--- config.mk ---
export PLATFORM = asap7
export DESIGN_NAME = utf8_encode_sequencer
export DESIGN_NICKNAME = d
export VERILOG_FILES = /design/src/rtl/utf8_seq_pkg.sv /design/src/rtl/utf8_seq_strobe_gen.sv /design/src/rtl/utf8_encode_sequencer.sv
export SDC_FILE = /design/constraint.sdc
export NUM_CORES = 1
export LEC_CHECK = 0
export BUFFER_PORTS_ARGS = -buffer_cell BUFx2_ASAP7_75t_R
export CAP_MARGIN = 10
export CORE_MARGIN = 1.5
export CORE_UTILIZATION = 50
export CORNER = WC
export CTS_CLUSTER_DIAMETER = 10
export DETAILED_ROUTE_END_ITERATION = 10
export PLACE_DENSITY_LB_ADDON = 0.25
export SLEW_MARGIN = 10
export SYNTH_ARGS = -nofsm -noshare
export SYNTH_HDL_FRONTEND = slang
export SYNTH_HIERARCHICAL = 1
export SYNTH_MINIMUM_KEEP_SIZE = 0
export SYNTH_SLANG_ARGS = --single-unit
export TNS_END_PERCENT = 5
--- constraint.sdc ---
# times in ps, capacitances in fF
create_clock -name clk -period 1060 [get_ports clk]
set_input_delay 53 -clock clk [delete_from_list [all_inputs] [get_ports clk]]
set_output_delay 53 -clock clk [all_outputs]
set_load 3 [all_outputs]
--- src/rtl/utf8_seq_pkg.sv ---
// Shared definitions for the UTF-8 encode sequencer: FSM state codes,
// code-point limits and the UTF-8 length rule.
package utf8_seq_pkg;

    typedef logic [2:0] state_t;

    localparam state_t S_IDLE   = 3'd0;
    localparam state_t S_RST    = 3'd1;
    localparam state_t S_WR     = 3'd2;
    localparam state_t S_SETTLE = 3'd3;
    localparam state_t S_READ   = 3'd4;
    localparam state_t S_GAP    = 3'd5;
    localparam state_t S_DONE   = 3'd6;

    localparam logic [20:0] MAX_CP   = 21'h10FFFF;
    localparam logic [20:0] LEN2_MIN = 21'h000080;
    localparam logic [20:0] LEN3_MIN = 21'h000800;
    localparam logic [20:0] LEN4_MIN = 21'h010000;

    function automatic logic [2:0] utf8_len(input logic [20:0] cp);
        if (cp < LEN2_MIN)      return 3'd1;
        else if (cp < LEN3_MIN) return 3'd2;
        else if (cp < LEN4_MIN) return 3'd3;
        else                    return 3'd4;
    endfunction

endpackage

--- src/rtl/utf8_seq_strobe_gen.sv ---
// One-cycle active-low strobe with a forced high cycle after every strobe.
// Reset suppresses the strobe on the edge where it is sampled.
module utf8_seq_strobe_gen (
    input  logic clk,
    input  logic rst,
    input  logic req_i,
    output logic strobe_n_o
);

    logic fired_q;
    logic fire;

    assign fire       = req_i & ~fired_q & ~rst;
    assign strobe_n_o = ~fire;

    always_ff @(posedge clk) begin
        if (rst) fired_q <= 1'b0;
        else     fired_q <= fire;
    end

endmodule

--- src/rtl/utf8_encode_sequencer.sv ---
// Drives the transcoder core through one code-point-to-UTF-8 encode per request.
// Optional build macro: UTF8_SEQ_RANGE_CHK_EN (core range check + pre-reject of cp > MAX_CP).
module utf8_encode_sequencer
    import utf8_seq_pkg::*;
#(
    parameter int SETTLE_CYCLES = 1,
    parameter int TIMEOUT       = 15
) (
    input  logic        clk,
    input  logic        rst,
    input  logic        cp_valid,
    output logic        cp_ready,
    input  logic [20:0] cp_data,
    output logic        out_valid,
    input  logic        out_ready,
    output logic [7:0]  out_data,
    output logic        out_last,
    output logic        done,
    output logic        err_invalid,
    output logic        err_timeout,
    output logic [7:0]  core_din,
    input  logic [7:0]  core_dout,
    output logic        core_cbe,
    output logic        core_cin_n,
    output logic        core_bout_n,
    input  logic        core_bout_eof,
    input  logic        core_error,
    output logic        core_rst_in_n,
    output logic        core_rst_out_n,
    output logic        core_chk_range
);

    state_t      state_q, state_d;
    logic [20:0] cp_q, cp_d;
    logic [2:0]  len_q, len_d;
    logic [2:0]  idx_q, idx_d;
    logic [2:0]  settle_q, settle_d;
    logic [2:0]  cnt_q, cnt_d;
    logic [3:0]  tmo_q, tmo_d;
    logic        err_inv_q, err_inv_d;
    logic        err_tmo_q, err_tmo_d;
    logic        xfer;
    logic [7:0]  wr_byte;

    assign cp_ready       = (state_q == S_IDLE);
    assign done           = (state_q == S_DONE);
    assign err_invalid    = err_inv_q;
    assign err_timeout    = err_tmo_q;
    assign out_valid      = (state_q == S_READ) & ~core_bout_eof;
    assign out_data       = core_dout;
    assign out_last       = (state_q == S_READ) & ((cnt_q + 3'd1) == len_q);
    assign xfer           = out_valid & out_ready;
    assign core_cbe       = 1'b1;
    assign core_rst_in_n  = (state_q != S_RST);
    assign core_rst_out_n = (state_q != S_RST);
`ifdef UTF8_SEQ_RANGE_CHK_EN
    assign core_chk_range = 1'b1;
`else
    assign core_chk_range = 1'b0;
`endif

    // Code point goes to the core as a 32-bit big-endian word.
    always_comb begin
        case (idx_q[2:1])
            2'd0:    wr_byte = 8'h00;
            2'd1:    wr_byte = {3'b000, cp_q[20:16]};
            2'd2:    wr_byte = cp_q[15:8];
            default: wr_byte = cp_q[7:0];
        endcase
    end
    assign core_din = (state_q == S_WR) ? wr_byte : 8'h00;

    utf8_seq_strobe_gen u_cin (
        .clk        (clk),
        .rst        (rst),
        .req_i      ((state_q == S_WR) & ~idx_q[0]),
        .strobe_n_o (core_cin_n)
    );

    utf8_seq_strobe_gen u_bout (
        .clk        (clk),
        .rst        (rst),
        .req_i      (xfer),
        .strobe_n_o (core_bout_n)
    );

    always_comb begin
        state_d   = state_q;
        cp_d      = cp_q;
        len_d     = len_q;
        idx_d     = idx_q;
        settle_d  = settle_q;
        cnt_d     = cnt_q;
        tmo_d     = tmo_q;
        err_inv_d = err_inv_q;
        err_tmo_d = err_tmo_q;
        case (state_q)
            S_IDLE: begin
                tmo_d = 4'd0;
                if (cp_valid) begin
                    cp_d      = cp_data;
                    len_d     = utf8_len(cp_data);
                    err_inv_d = 1'b0;
                    err_tmo_d = 1'b0;
                    idx_d     = 3'd0;
                    settle_d  = 3'd0;
                    cnt_d     = 3'd0;
`ifdef UTF8_SEQ_RANGE_CHK_EN
                    if (cp_data > MAX_CP) begin
                        err_inv_d = 1'b1;
                        state_d   = S_DONE;
                    end else begin
                        state_d   = S_RST;
                    end
`else
                    state_d   = S_RST;
`endif
                end
            end
            S_RST: begin
                idx_d   = 3'd0;
                state_d = S_WR;
            end
            S_WR: begin
                idx_d = idx_q + 3'd1;
                if (idx_q == 3'd7) begin
                    settle_d = 3'd0;
                    state_d  = S_SETTLE;
                end
            end
            S_SETTLE: begin
                if (settle_q == 3'(SETTLE_CYCLES - 1)) begin
                    if (core_error) begin
                        err_inv_d = 1'b1;
                        state_d   = S_DONE;
                    end else begin
                        cnt_d   = 3'd0;
                        tmo_d   = 4'd0;
                        state_d = S_READ;
                    end
                end else begin
                    settle_d = settle_q + 3'd1;
                end
            end
            S_READ: begin
                if (xfer) begin
                    cnt_d   = cnt_q + 3'd1;
                    tmo_d   = 4'd0;
                    state_d = out_last ? S_DONE : S_GAP;
                end else if (core_bout_eof) begin
                    // Core ran dry before the expected length.
                    err_tmo_d = 1'b1;
                    state_d   = S_DONE;
                end else if (tmo_q == 4'(TIMEOUT - 1)) begin
                    err_tmo_d = 1'b1;
                    state_d   = S_DONE;
                end else begin
                    tmo_d = tmo_q + 4'd1;
                end
            end
            S_GAP:   state_d = S_READ;
            S_DONE:  state_d = S_IDLE;
            default: state_d = S_IDLE;
        endcase
    end

    always_ff @(posedge clk) begin
        if (rst) begin
            state_q   <= S_IDLE;
            idx_q     <= 3'd0;
            settle_q  <= 3'd0;
            cnt_q     <= 3'd0;
            tmo_q     <= 4'd0;
            err_inv_q <= 1'b0;
            err_tmo_q <= 1'b0;
        end else begin
            state_q   <= state_d;
            idx_q     <= idx_d;
            settle_q  <= settle_d;
            cnt_q     <= cnt_d;
            tmo_q     <= tmo_d;
            err_inv_q <= err_inv_d;
            err_tmo_q <= err_tmo_d;
        end
    end

    always_ff @(posedge clk) begin
        cp_q  <= cp_d;
        len_q <= len_d;
    end

endmodule
==> results_tabular.tex, run 1 <==
\begin{tabular}{lr}
\hline
Metric & Value \\
\hline
\multicolumn{2}{l}{\textbf{Worst setup path}} \\
\quad Capturing element type of the critical path & output pin \\
\quad CP max FO & 10 \\
\quad CP Launch Type & register \\
\quad Slack of the worst reg-to-reg path & 496 ps \\
\quad Startpoint of the lowest-slack register-to-register path & state\_q[1] \\
\quad Worst reg-to-reg path cell count & 4 \\
\quad Endpoint of the worst-slack reg-to-reg timing path & cp\_q[14] \\
\quad Worst EP arrival & 552 ps \\
\quad CP Data Required Time & 1007 ps \\
\quad Critical path start-end classification & register to output pin \\
\multicolumn{2}{l}{\textbf{Cells and area}} \\
\quad Antenna cells & 0 \\
\quad Share of cells above drive strength 1 & 36.2\% \\
\quad Most frequent cells in the layout & BUFx2\_ASAP7\_75t\_R (68), DFFHQNx1\_ASAP7\_75t\_R (44), INVx1\_ASAP7\_75t\_R (31), AO21x1\_ASAP7\_75t\_R (31), NOR2x1\_ASAP7\_75t\_R (26) \\
\quad Most common library cell in the layout ignoring fill and taps & BUFx2\_ASAP7\_75t\_R \\
\quad Final design utilization & 57.9\% \\
\quad Synthesis-to-finish area growth & 11.4\% \\
\quad Final net count & 377 \\
\multicolumn{2}{l}{\textbf{Floorplan}} \\
\quad Placeable core region & 71.9 um2 \\
\quad Effective utilization at floorplan & 52.0\% \\
\quad Die Y-Extent & 11.6 um \\
\quad Count of standard-cell rows & 31 \\
\quad Area enclosed by the die boundary & 136 um2 \\
\quad Die W & 11.6 um \\
\quad Number of placed I/O pins & 63 \\
\multicolumn{2}{l}{\textbf{Drt}} \\
\quad Number of remaining DRC errors & 0 \\
\quad Wirelength, routed & 685 um \\
\quad Total vias in the final route & 2671 \\
\quad M3 routed wirelength & 298 um \\
\quad First-pass iteration count of the detailed router & 2 \\
\quad Wirelength per Cell & 1.69 um \\
\quad Post-detailed-route via-to-cell ratio & 6.60 \\
\quad Wire length on M2 & 274 um \\
\quad Detail Route M4 WL & 74 um \\
\quad First DRT Iteration DRCs & 100 \\
\quad Top routing layer used & M5 \\
\quad Number of antenna-violating nets in the routed design & 0 \\
\multicolumn{2}{l}{\textbf{Power}} \\
\quad Power per unit of standard cell area & 2980 mW/mm2 \\
\quad Peak VDD IR & 0.000872 V \\
\quad Static power due to leakage & 509 nW \\
\multicolumn{2}{l}{\textbf{Clock tree}} \\
\quad Buffers from clock root to sink, at most & 2 \\
\quad CTS tree & built \\
\quad Clock-pin slew on the worst setup and hold paths & 69 ps \\
\quad Gates resized, CTS repair & 0 \\
\quad Post-CTS Setup Repair Bufs & 0 \\
\quad Number of levels the H-tree was split into & 2 \\
\quad Cts bufs inserted & 5 \\
\quad Library cell used as clock root buffer & BUFx2\_ASAP7\_75t\_R \\
\quad Skew-Pair Late Insertion Delay & 86 ps \\
\quad TritonCTS Sinks & 44 \\
\quad Number of hold buffers added after cts & 18 \\
\multicolumn{2}{l}{\textbf{Yosys}} \\
\quad Flip-flop cell with the highest count after synthesis & DFFHQNx1\_ASAP7\_75t\_R \\
\quad Post-synthesis compound-gate area fraction & 23.4\% \\
\quad Gate Count Post-Synth & 306 \\
\quad Synthesis-stage register bit count & 44 \\
\quad Area share of and/or/nand/nor cells after synthesis & 28.1\% \\
\quad Warning count from the yosys run & 34 \\
\quad Largest family of logic cells by synthesized area & simple AND/OR/NAND/NOR gates \\
\quad Async set-or-reset flop fraction in the synthesized netlist & 0\% \\
\quad Post-Syn Area per Cell & 0.122 um2 \\
\quad Leading post-synthesis cells by cell area & DFFHQNx1\_ASAP7\_75t\_R (34\%), AO21x1\_ASAP7\_75t\_R (7.3\%), NOR2x1\_ASAP7\_75t\_R (6.1\%) \\
\quad Cell accounting for the most synthesized area & DFFHQNx1\_ASAP7\_75t\_R \\
\quad Area share of the largest cell type after synthesis & 34.3\% \\
\quad Xor and xnor fraction of the mapped netlist area & 0.858\% \\
\quad Post-synthesis cell type count & 39 \\
\quad Summed instance area of the synthesized netlist & 37.4 um2 \\
\quad Proportion of synthesized chip area in sequential cells & 34.3\% \\
\quad Post-Synthesis Net Count & 341 \\
\quad Area share of fa/ha/maj cells after synthesis & 0\% \\
\multicolumn{2}{l}{\textbf{GRT}} \\
\quad Total global-route track usage & 6.31\% \\
\quad First-pass GRT wire length & 1150 um \\
\quad Largest net degree at the start of global routing & 36 \\
\quad Vias in the first global route & 2483 \\
\quad Leftover overflow at the end of global routing & 0 \\
\multicolumn{2}{l}{\textbf{Worst hold path}} \\
\quad Destination of the worst hold path & settle\_q[1] \\
\quad Hold path start & rst \\
\quad Hold path cells & 2 \\
\quad Worst hold-check path type & input pin to register \\
\multicolumn{2}{l}{\textbf{Placement}} \\
\quad Placed wire-length estimate & 524 um \\
\quad Routability congestion estimate from global placement & 0.535 \\
\quad Count of input and output buffers & 44 \\
\multicolumn{2}{l}{\textbf{Timing}} \\
\quad Slew Limit Fails & 0 \\
\quad Setup repair after global routing missed its margin & false \\
\quad Fin Clk Skew & 9.92 ps \\
\quad Crit path time final & 605 ps \\
\quad Final-report hold violation count & 0 \\
\quad Achievable frequency & 1650 MHz \\
\quad Pin slew with the least headroom to its limit & 227 ps \\
\quad Normalized max-slew margin & 29.2\% \\
\quad Final setup violation count & 0 \\
\quad Final-layout setup total negative slack & 0 ps \\
\quad Fraction of the cycle the final worst path needs & 57.1\% \\
\multicolumn{2}{l}{\textbf{Run status}} \\
\quad Result of the run & complete, no violations \\
\multicolumn{2}{l}{\textbf{Flow run}} \\
\quad Maximum Capacitance Violations & 0 \\
\hline
\end{tabular}
## state kept, by name, indices dropped and copies added, names as in the netlist
name,flops
cp_q,21
tmo_q,4
cnt_q,3
idx_q,3
len_q,3
settle_q,3
state_q,3
err_invalid,1
err_timeout,1
u_bout/fired_q,1
u_cin/fired_q,1
## per-stage QoR
step           setup WS (ps)  area, um2  instances  hold slack (ps)  total power, mW
3_3_place_gp             524       39.3        379             88.9           0.0986
6_report                 455       41.6        405             4.49            0.124
4_1_cts                  455       41.6        405             4.18            0.125
5_1_grt                  429       41.6        405            0.912            0.129
3_5_place_dp             517       39.3        379             89.0           0.0988
2_1_floorplan            661       37.4        306             65.7           0.0964
## cells in the mapped netlist, drive strengths merged, types with 3 or more instances
cell type,n
OR2,3
OAI22,6
AO21,31
OR4,9
OAI21,5
NAND3,3
AND4,5
INV,36
NOR2,26
DFFHQN,44
OR3,6
OA21,7
NAND2,16
BUF,34
AOI21,8
AND3,19
AND2,21
OA211,9
## worst max-delay path by stage
stage / end / from / slack [ps] / depth (start not counted)
4_1_cts: core_din[7] / state_q[2] / 455 / 5
3_3_place_gp: cp_q[14] / state_q[1] / 524 / 4
2_1_floorplan: core_din[5] / state_q[2] / 661 / 6
5_1_grt: core_din[7] / state_q[2] / 429 / 5
3_5_place_dp: cp_q[13] / state_q[1] / 517 / 4
6_report: core_din[7] / state_q[2] / 455 / 5
## worst max-delay path, stage by stage (launching register included)
cell and delay, ps:
DFFHQNx1_ASAP7_75t_R 157, NAND2x1_ASAP7_75t_R 84, NOR2x1_ASAP7_75t_R 69, AND2x2_ASAP7_75t_R 59, OA211x2_ASAP7_75t_R 57, BUFx2_ASAP7_75t_R 40
## cell families after synthesis
kind of cell | after synthesis
AO/OA/AOI/OAI | 76
XOR/XNOR | 2
buffers and inverters | 70
flip-flops | 44
other | 2
AND/OR/NAND/NOR | 112
## layer usage
| metal | global-route usage [%] | vias up |
|---|---|---|
| M2 | 15.0 | 1374 |
| M6 | 0 | 0 |
| M7 | 0 | - |
| M1 | - | 1085 |
| M4 | 2.20 | 48 |
| M3 | 11.4 | 164 |
| M5 | 2.37 | 0 |
## where the power goes
part           switching [mW]  internal, mW  leakage, nW  total [mW]
combinational          0.0184        0.0191          368      0.0378
clock                  0.0139        0.0122         17.8      0.0261
sequential            0.00739        0.0528          123      0.0603
## cell type report
type	count	area [um2]
tie	2	0.0875
tap	62	1.81
clock inverter	2	0.190
sequential	44	12.8
multi-input combinational	190	19.6
fill	400	30.2
inverter	36	1.74
clock buffer	6	0.802
timing repair buffer	63	4.59
(Power assumes the default switching activity.)
==> inputs of run 2 (changes only) <==
==> constraint.sdc (replaced) <==
# times in ps, capacitances in fF
create_clock -name clk -period 585 [get_ports clk]
set_input_delay 29.25 -clock clk [delete_from_list [all_inputs] [get_ports clk]]
set_output_delay 29.25 -clock clk [all_outputs]
set_load 3 [all_outputs]
==> results_tabular.tex, run 2 (synthesis gave the netlist of run 1 again) <==
\begin{tabular}{lr}
\hline
Metric & Value \\
\hline
\multicolumn{2}{l}{\textbf{Cells and area}} \\
\quad Register ranked first by flip-flop count & cp\_q (unchanged) \\
\quad Final net count & 401 (was 377) \\
\quad Final Instance Area & 43.5 um2 (was 41.6 um2) \\
\quad Share of cells above drive strength 1 & 40.9\% (was 36.2\%) \\
\quad Top Registers & cp\_q: 21 flops, tmo\_q: 4 flops (unchanged) \\
\quad Most common library cell in the layout ignoring fill and taps & BUFx2\_ASAP7\_75t\_R (unchanged) \\
\quad Most frequent cells in the layout & BUFx2\_ASAP7\_75t\_R (91), DFFHQNx1\_ASAP7\_75t\_R (42), INVx1\_ASAP7\_75t\_R (31), AO21x1\_ASAP7\_75t\_R (31), NOR2x1\_ASAP7\_75t\_R (26) (was BUFx2\_ASAP7\_75t\_R (68), DFFHQNx1\_ASAP7\_75t\_R (44), INVx1\_ASAP7\_75t\_R (31), AO21x1\_ASAP7\_75t\_R (31), NOR2x1\_ASAP7\_75t\_R (26)) \\
\quad Number of flip-flops under the largest register name & 21 (unchanged) \\
\quad Antenna cells & 0 (unchanged) \\
\quad Final cell count without fillers & 429 (was 405) \\
\quad Final design utilization & 60.5\% (was 57.9\%) \\
\quad Synthesis-to-finish area growth & 16.3\% (was 11.4\%) \\
\multicolumn{2}{l}{\textbf{Placement}} \\
\quad Setup slack after placement & 109 ps (was 517 ps) \\
\quad Placed Cells incl. Taps & 380 (was 379) \\
\quad Count of input and output buffers & 44 (unchanged) \\
\quad Placed Area & 39.5 um2 (was 39.3 um2) \\
\quad Routability congestion estimate from global placement & 0.555 (was 0.535) \\
\quad Placed wire-length estimate & 544 um (was 524 um) \\
\multicolumn{2}{l}{\textbf{Worst setup path}} \\
\quad Worst EP arrival & 524 ps (was 552 ps) \\
\quad CP max FO & 10 (unchanged) \\
\quad Capturing element type of the critical path & output pin (unchanged) \\
\quad Worst reg-to-reg path cell count & 6 (was 4) \\
\quad CP Launch Type & register (unchanged) \\
\quad CP Data Required Time & 556 ps (was 1007 ps) \\
\quad Critical path start-end classification & register to output pin (unchanged) \\
\multicolumn{2}{l}{\textbf{Drt}} \\
\quad First DRT Iteration DRCs & 107 (was 100) \\
\quad Wirelength per Cell & 1.72 um (was 1.69 um) \\
\quad Number of remaining DRC errors & 0 (unchanged) \\
\quad Number of antenna-violating nets in the routed design & 0 (unchanged) \\
\quad Post-detailed-route via-to-cell ratio & 6.33 (was 6.60) \\
\quad Total vias in the final route & 2715 (was 2671) \\
\quad First-pass iteration count of the detailed router & 4 (was 2) \\
\quad Wirelength, routed & 740 um (was 685 um) \\
\multicolumn{2}{l}{\textbf{Floorplan}} \\
\quad Area enclosed by the die boundary & 136 um2 (unchanged) \\
\quad Die Y-Extent & 11.6 um (unchanged) \\
\quad Effective utilization at floorplan & 52.0\% (unchanged) \\
\quad Die W & 11.6 um (unchanged) \\
\quad Number of placed I/O pins & 63 (unchanged) \\
\quad Count of standard-cell rows & 31 (unchanged) \\
\quad Placeable core region & 71.9 um2 (unchanged) \\
\multicolumn{2}{l}{\textbf{Worst hold path}} \\
\quad Worst hold-check path type & input pin to register (unchanged) \\
\quad Hold path cells & 3 (was 2) \\
\multicolumn{2}{l}{\textbf{Clock tree}} \\
\quad Clock-pin slew on the worst setup and hold paths & 73 ps (was 69 ps) \\
\quad Cts bufs inserted & 5 (unchanged) \\
\quad Library cell used as clock root buffer & BUFx2\_ASAP7\_75t\_R (unchanged) \\
\quad Buffers from clock root to sink, at most & 2 (unchanged) \\
\quad CTS tree & built (unchanged) \\
\quad TritonCTS Sinks & 44 (unchanged) \\
\quad Number of levels the H-tree was split into & 2 (unchanged) \\
\quad Skew-Pair Late Insertion Delay & 87 ps (was 86 ps) \\
\multicolumn{2}{l}{\textbf{Timing}} \\
\quad Fin Clk Skew & 10.7 ps (was 9.92 ps) \\
\quad Setup repair after global routing missed its margin & false (unchanged) \\
\quad Post-layout worst setup margin & 32.1 ps (was 455 ps) \\
\quad Fraction of the cycle the final worst path needs & 94.5\% \\
\quad Pin slew with the least headroom to its limit & 171 ps (was 227 ps) \\
\quad Normalized max-slew margin & 46.6\% (was 29.2\%) \\
\quad Final hold slack & 2.98 ps (was 4.49 ps) \\
\quad Final-report hold violation count & 0 (unchanged) \\
\quad Crit path time final & 553 ps \\
\quad Achievable frequency & 1810 MHz \\
\quad Final setup violation count & 0 (unchanged) \\
\quad Slew Limit Fails & 0 (unchanged) \\
\quad Final-layout setup total negative slack & 0 ps (unchanged) \\
\multicolumn{2}{l}{\textbf{GRT}} \\
\quad Largest net degree at the start of global routing & 34 (was 36) \\
\quad Vias in the first global route & 2588 (was 2483) \\
\quad Leftover overflow at the end of global routing & 0 (unchanged) \\
\quad Total global-route track usage & 6.66\% (was 6.31\%) \\
\quad First-pass GRT wire length & 1190 um (was 1150 um) \\
\multicolumn{2}{l}{\textbf{Run status}} \\
\quad Result of the run & complete, no violations (unchanged) \\
\multicolumn{2}{l}{\textbf{Flow run}} \\
\quad Maximum Capacitance Violations & 0 (unchanged) \\
\multicolumn{2}{l}{\textbf{Power}} \\
\quad Design Power & 0.229 mW (was 0.124 mW) \\
\quad Peak VDD IR & 0.00133 V (was 0.000872 V) \\
\quad Power per unit of standard cell area & 5260 mW/mm2 (was 2980 mW/mm2) \\
\quad Static power due to leakage & 535 nW (was 509 nW) \\
\hline
\end{tabular}
[run 2: path summary, 6_finish.rpt]
| kind | from | endpoint | slack [ps] |
|---|---|---|---|
| hold reg to reg | u_cin/fired_q | u_cin/fired_q | 88 |
| setup reg to reg | state_q[1] | cnt_q[2] | 108 |
| hold / removal | rst | tmo_q[1] | 3 |
| setup / recovery | state_q[2] | core_din[6] | 32 |
[run 2: critical path, cell delays in order (launching register included)]
cell,delay (ps)
DFFHQNx2_ASAP7_75t_R,151
NAND2x1_ASAP7_75t_R,72
NOR2x1_ASAP7_75t_R,65
AND2x2_ASAP7_75t_R,52
OA211x2_ASAP7_75t_R,55
BUFx2_ASAP7_75t_R,39
[run 2: layout make-up]
type | instances | area [um2]
clock inverter | 2 | 0.190
tap | 62 | 1.81
timing repair buffer | 87 | 6.42
fill | 381 | 28.4
sequential | 44 | 12.9
inverter | 36 | 1.74
clock buffer | 6 | 0.802
multi-input combinational | 190 | 19.6
tie | 2 | 0.0875
[run 2: power breakdown]
group,switching [mW],internal (mW)
logic,0.0359,0.0363
registers,0.0123,0.0958
clock network,0.0257,0.0221
total,0.0739,0.154
[run 2: timing repair]
item                                   4_1_cts  5_1_grt
setup buffers                                0        0
setup endpoints to repair                    0        3
gates resized for setup                      0        2
hold buffers                                40        1
endpoints found under the hold margin       29        1
[run 2: layer usage]
metal	GRT usage (%)	wire, um	vias up
M7	0	0	-
M6	0	0	0
M5	2.15	35	0
M4	2.41	59	52
M3	13.7	358	126
M2	14.0	286	1404
M1	-	-	1133
==> inputs of run 3 (changes only) <==
--- a/config.mk
+++ b/config.mk
@@ -16,7 +16,5 @@
 export SLEW_MARGIN = 10
 export SYNTH_ARGS = -nofsm -noshare
 export SYNTH_HDL_FRONTEND = slang
-export SYNTH_HIERARCHICAL = 1
-export SYNTH_MINIMUM_KEEP_SIZE = 0
 export SYNTH_SLANG_ARGS = --single-unit
 export TNS_END_PERCENT = 5
==> results_tabular.tex, run 3 <==
\begin{tabular}{lr}
\hline
Metric & Value \\
\hline
\multicolumn{2}{l}{\textbf{Placement}} \\
\quad Count of input and output buffers & 44 (unchanged) \\
\quad Routability congestion estimate from global placement & 0.519 (was 0.555) \\
\quad Placed wire-length estimate & 492 um (was 544 um) \\
\multicolumn{2}{l}{\textbf{Timing}} \\
\quad Final-report hold violation count & 0 (unchanged) \\
\quad Normalized max-slew margin & 48.8\% (was 46.6\%) \\
\quad Setup repair after global routing missed its margin & false (unchanged) \\
\quad Achievable frequency & 1830 MHz (was 1810 MHz) \\
\quad Final setup violation count & 0 (unchanged) \\
\quad Fraction of the cycle the final worst path needs & 93.2\% (was 94.5\%) \\
\quad Crit path time final & 545 ps (was 553 ps) \\
\quad Fin Clk Skew & 8.94 ps (was 10.7 ps) \\
\quad Final-layout setup total negative slack & 0 ps (unchanged) \\
\quad Pin slew with the least headroom to its limit & 164 ps (was 171 ps) \\
\quad Slew Limit Fails & 0 (unchanged) \\
\multicolumn{2}{l}{\textbf{Yosys}} \\
\quad Area share of the largest cell type after synthesis & 35.7\% (was 34.3\%) \\
\quad Async set-or-reset flop fraction in the synthesized netlist & 0\% (unchanged) \\
\quad Post-Synthesis Net Count & 332 (was 341) \\
\quad Post-Syn Area per Cell & 0.121 um2 (was 0.122 um2) \\
\quad Post-synthesis cell type count & 37 (was 39) \\
\quad Synthesis-stage register bit count & 44 (unchanged) \\
\quad Gate Count Post-Synth & 297 (was 306) \\
\quad Warning count from the yosys run & 1 (was 34) \\
\quad Most frequent cells after synthesis & DFFHQNx1\_ASAP7\_75t\_R (44), AO21x1\_ASAP7\_75t\_R (38), BUFx2\_ASAP7\_75t\_R (27), INVx1\_ASAP7\_75t\_R (27), NOR2x1\_ASAP7\_75t\_R (26) (was DFFHQNx1\_ASAP7\_75t\_R (44), AO21x1\_ASAP7\_75t\_R (31), INVx1\_ASAP7\_75t\_R (31), NOR2x1\_ASAP7\_75t\_R (26), BUFx2\_ASAP7\_75t\_R (23)) \\
\quad Proportion of synthesized chip area in sequential cells & 35.7\% (was 34.3\%) \\
\quad Cell accounting for the most synthesized area & DFFHQNx1\_ASAP7\_75t\_R (unchanged) \\
\quad Summed instance area of the synthesized netlist & 36.0 um2 (was 37.4 um2) \\
\quad Cell with the most instances after synthesis & DFFHQNx1\_ASAP7\_75t\_R (unchanged) \\
\quad Flip-flop cell with the highest count after synthesis & DFFHQNx1\_ASAP7\_75t\_R (unchanged) \\
\quad Leading post-synthesis cells by cell area & DFFHQNx1\_ASAP7\_75t\_R (36\%), AO21x1\_ASAP7\_75t\_R (9.2\%), NOR2x1\_ASAP7\_75t\_R (6.3\%) (was DFFHQNx1\_ASAP7\_75t\_R (34\%), AO21x1\_ASAP7\_75t\_R (7.3\%), NOR2x1\_ASAP7\_75t\_R (6.1\%)) \\
\multicolumn{2}{l}{\textbf{Clock tree}} \\
\quad CTS tree & built (unchanged) \\
\quad TritonCTS Sinks & 44 (unchanged) \\
\quad Skew-Pair Late Insertion Delay & 82 ps (was 87 ps) \\
\quad Clock-pin slew on the worst setup and hold paths & 62 ps (was 73 ps) \\
\quad Number of levels the H-tree was split into & 2 (unchanged) \\
\quad Post-CTS Setup Repair Bufs & 0 (unchanged) \\
\quad Library cell used as clock root buffer & BUFx2\_ASAP7\_75t\_R (unchanged) \\
\quad Buffers from clock root to sink, at most & 2 (unchanged) \\
\quad Cts bufs inserted & 5 (unchanged) \\
\multicolumn{2}{l}{\textbf{Worst setup path}} \\
\quad Worst EP arrival & 516 ps (was 524 ps) \\
\quad Capturing element type of the critical path & output pin (unchanged) \\
\quad Slack of the worst reg-to-reg path & 111 ps (was 108 ps) \\
\quad Startpoint of the lowest-slack register-to-register path & state\_q[0] (was state\_q[1]) \\
\quad Endpoint of the worst-slack reg-to-reg timing path & state\_q[1] (was cnt\_q[2]) \\
\quad Destination of the critical timing path & core\_din[5] (was core\_din[6]) \\
\quad Critical path start-end classification & register to output pin (unchanged) \\
\quad Worst reg-to-reg path cell count & 6 (unchanged) \\
\quad Source of the critical timing path & state\_q[0] (was state\_q[2]) \\
\quad CP Data Required Time & 556 ps (about the same) \\
\quad CP max FO & 14 (was 10) \\
\quad CP Launch Type & register (unchanged) \\
\multicolumn{2}{l}{\textbf{Drt}} \\
\quad Detail Route M4 WL & 64 um (was 59 um) \\
\quad First DRT Iteration DRCs & 55 (was 107) \\
\quad Wire length on M2 & 267 um (was 286 um) \\
\quad M3 routed wirelength & 324 um (was 358 um) \\
\quad Total vias in the final route & 2696 (was 2715) \\
\quad Number of remaining DRC errors & 0 (unchanged) \\
\quad Post-detailed-route via-to-cell ratio & 6.45 (was 6.33) \\
\quad Wirelength per Cell & 1.65 um (was 1.72 um) \\
\quad Number of antenna-violating nets in the routed design & 0 (unchanged) \\
\quad First-pass iteration count of the detailed router & 3 (was 4) \\
\quad Wirelength, routed & 689 um (was 740 um) \\
\multicolumn{2}{l}{\textbf{Floorplan}} \\
\quad Area enclosed by the die boundary & 132 um2 (was 136 um2) \\
\quad Die W & 11.5 um (was 11.6 um) \\
\quad Die Y-Extent & 11.5 um (was 11.6 um) \\
\quad Number of placed I/O pins & 63 (unchanged) \\
\quad Count of standard-cell rows & 30 (was 31) \\
\quad Effective utilization at floorplan & 52.7\% (was 52.0\%) \\
\quad Placeable core region & 68.2 um2 (was 71.9 um2) \\
\multicolumn{2}{l}{\textbf{Cells and area}} \\
\quad Synthesis-to-finish area growth & 16.9\% (was 16.3\%) \\
\quad Number of flip-flops under the largest register name & 21 (unchanged) \\
\quad Register ranked first by flip-flop count & cp\_q (unchanged) \\
\quad Antenna cells & 0 (unchanged) \\
\quad Most common library cell in the layout ignoring fill and taps & BUFx2\_ASAP7\_75t\_R (unchanged) \\
\quad Top Registers & cp\_q: 21 flops, tmo\_q: 4 flops (unchanged) \\
\quad Most frequent cells in the layout & BUFx2\_ASAP7\_75t\_R (94), DFFHQNx1\_ASAP7\_75t\_R (44), AO21x1\_ASAP7\_75t\_R (38) (was BUFx2\_ASAP7\_75t\_R (91), DFFHQNx1\_ASAP7\_75t\_R (42), INVx1\_ASAP7\_75t\_R (31), AO21x1\_ASAP7\_75t\_R (31), NOR2x1\_ASAP7\_75t\_R (26)) \\
\quad Final design utilization & 61.6\% (was 60.5\%) \\
\quad Share of cells above drive strength 1 & 41.1\% (was 40.9\%) \\
\quad Final net count & 392 (was 401) \\
\multicolumn{2}{l}{\textbf{Worst hold path}} \\
\quad Worst hold-check path type & input pin to register (unchanged) \\
\multicolumn{2}{l}{\textbf{GRT}} \\
\quad Largest net degree at the start of global routing & 37 (was 34) \\
\quad M3 demand-to-capacity share in global routing & 12.6\% (was 13.7\%) \\
\quad First-pass GRT wire length & 1140 um (was 1190 um) \\
\quad Total global-route track usage & 6.41\% (was 6.66\%) \\
\quad M2 global-route usage & 13.6\% (was 14.0\%) \\
\quad Leftover overflow at the end of global routing & 0 (unchanged) \\
\quad Vias in the first global route & 2527 (was 2588) \\
\quad M4 capacity usage during global routing & 2.69\% (was 2.41\%) \\
\quad Gr busiest metal & M2 (unchanged) \\
\multicolumn{2}{l}{\textbf{Power}} \\
\quad Static power due to leakage & 517 nW (was 535 nW) \\
\quad Power per unit of standard cell area & 6480 mW/mm2 (was 5260 mW/mm2) \\
\quad Peak VDD IR & 0.00188 V (was 0.00133 V) \\
\multicolumn{2}{l}{\textbf{Run status}} \\
\quad Result of the run & complete, no violations (unchanged) \\
\multicolumn{2}{l}{\textbf{Flow run}} \\
\quad Maximum Capacitance Violations & 0 (unchanged) \\
\hline
\end{tabular}
[run 3: cell count changes after synthesis, sizes merged, moves of 3 or more]
cell,previous run,this run
AO21,31,38
AND3,19,10
NAND2,16,19
OR4,9,6
INV,36,28
NAND3,3,0
OR3,6,11
[run 3: report_power, final]
| part | total, mW | switching, mW | internal, mW | leakage (nW) |
|---|---|---|---|---|
| registers | 0.127 | 0.0186 | 0.109 | 123 |
| logic | 0.108 | 0.0528 | 0.0548 | 383 |
| clock network | 0.0369 | 0.0224 | 0.0144 | 11.0 |
[run 3: kinds of logic (layout without fill, tap and decap cells)]
group                     Yosys count  count (layout)  synth area share, %
other                               2               2                0.243
xor gates and xnor gates            2               2                0.892
and+or+nand+nor                   106             106                 28.1
DFF                                44              44                 35.7
AOI/OAI and AO/OA                  80              80                 23.8
buffers and inverters              63             124                 11.3
[run 3: area by class of cell]
type	count	area (um2)
clock buffer	7	0.642
tie	2	0.0875
tap	60	1.75
timing repair buffer	88	6.42
clock inverter	1	0.0729
sequential	44	12.8
inverter	28	1.25
fill	360	26.2
multi-input combinational	188	19.0
[run 3: worst min path at each step]
| stage | end | depth (start not counted) | slack, ps | startpoint |
|---|---|---|---|---|
| floorplan | u_bout.fired_q | 1 | 37 | out_ready |
| global placement | out_data[5] | 0 | 59 | core_dout[5] |
| detailed placement | out_data[5] | 0 | 59 | core_dout[5] |
| CTS | cp_q[15] | 3 | 0.7 | cp_valid |
| global route | u_bout.fired_q | 3 | 0.3 | out_ready |
| finish | u_bout.fired_q | 3 | 4 | out_ready |
[run 3: through the flow]
stage	hold WS [ps]	total power, mW	instances	instance area [um2]	setup slack [ps]
after detailed placement	58.6	0.234	367	38.2	122
final	4.37	0.272	418	42.0	39.8
after CTS	0.684	0.272	416	41.9	37.5
after floorplan	36.5	0.227	297	36.0	176
after global placement	58.6	0.234	367	38.2	133
after global routing	0.286	0.282	418	42.0	18.5
[run 3: routing by layer]
metal  part of all wire [%]  vias to the layer above
M1                        -                     1107
M2                       39                     1398
M3                       47                      140
M4                      9.3                       51
M5                      4.8                        0
M6                        0                        0
M7                        0                        -
[run 3: critical path, cell delays in order, from the launching register on]
cell	delay (ps)
DFFHQNx1_ASAP7_75t_R	150
NAND2x1_ASAP7_75t_R	62
NOR2x1_ASAP7_75t_R	70
AND2x2_ASAP7_75t_R	58
OA211x2_ASAP7_75t_R	55
BUFx2_ASAP7_75t_R	39
[run 3: what timing repair did]
| action | CTS | global route |
|---|---|---|
| gates resized for setup | 0 | 0 |
| hold buffers | 41 | 2 |
| endpoints found under the hold margin | 31 | 4 |
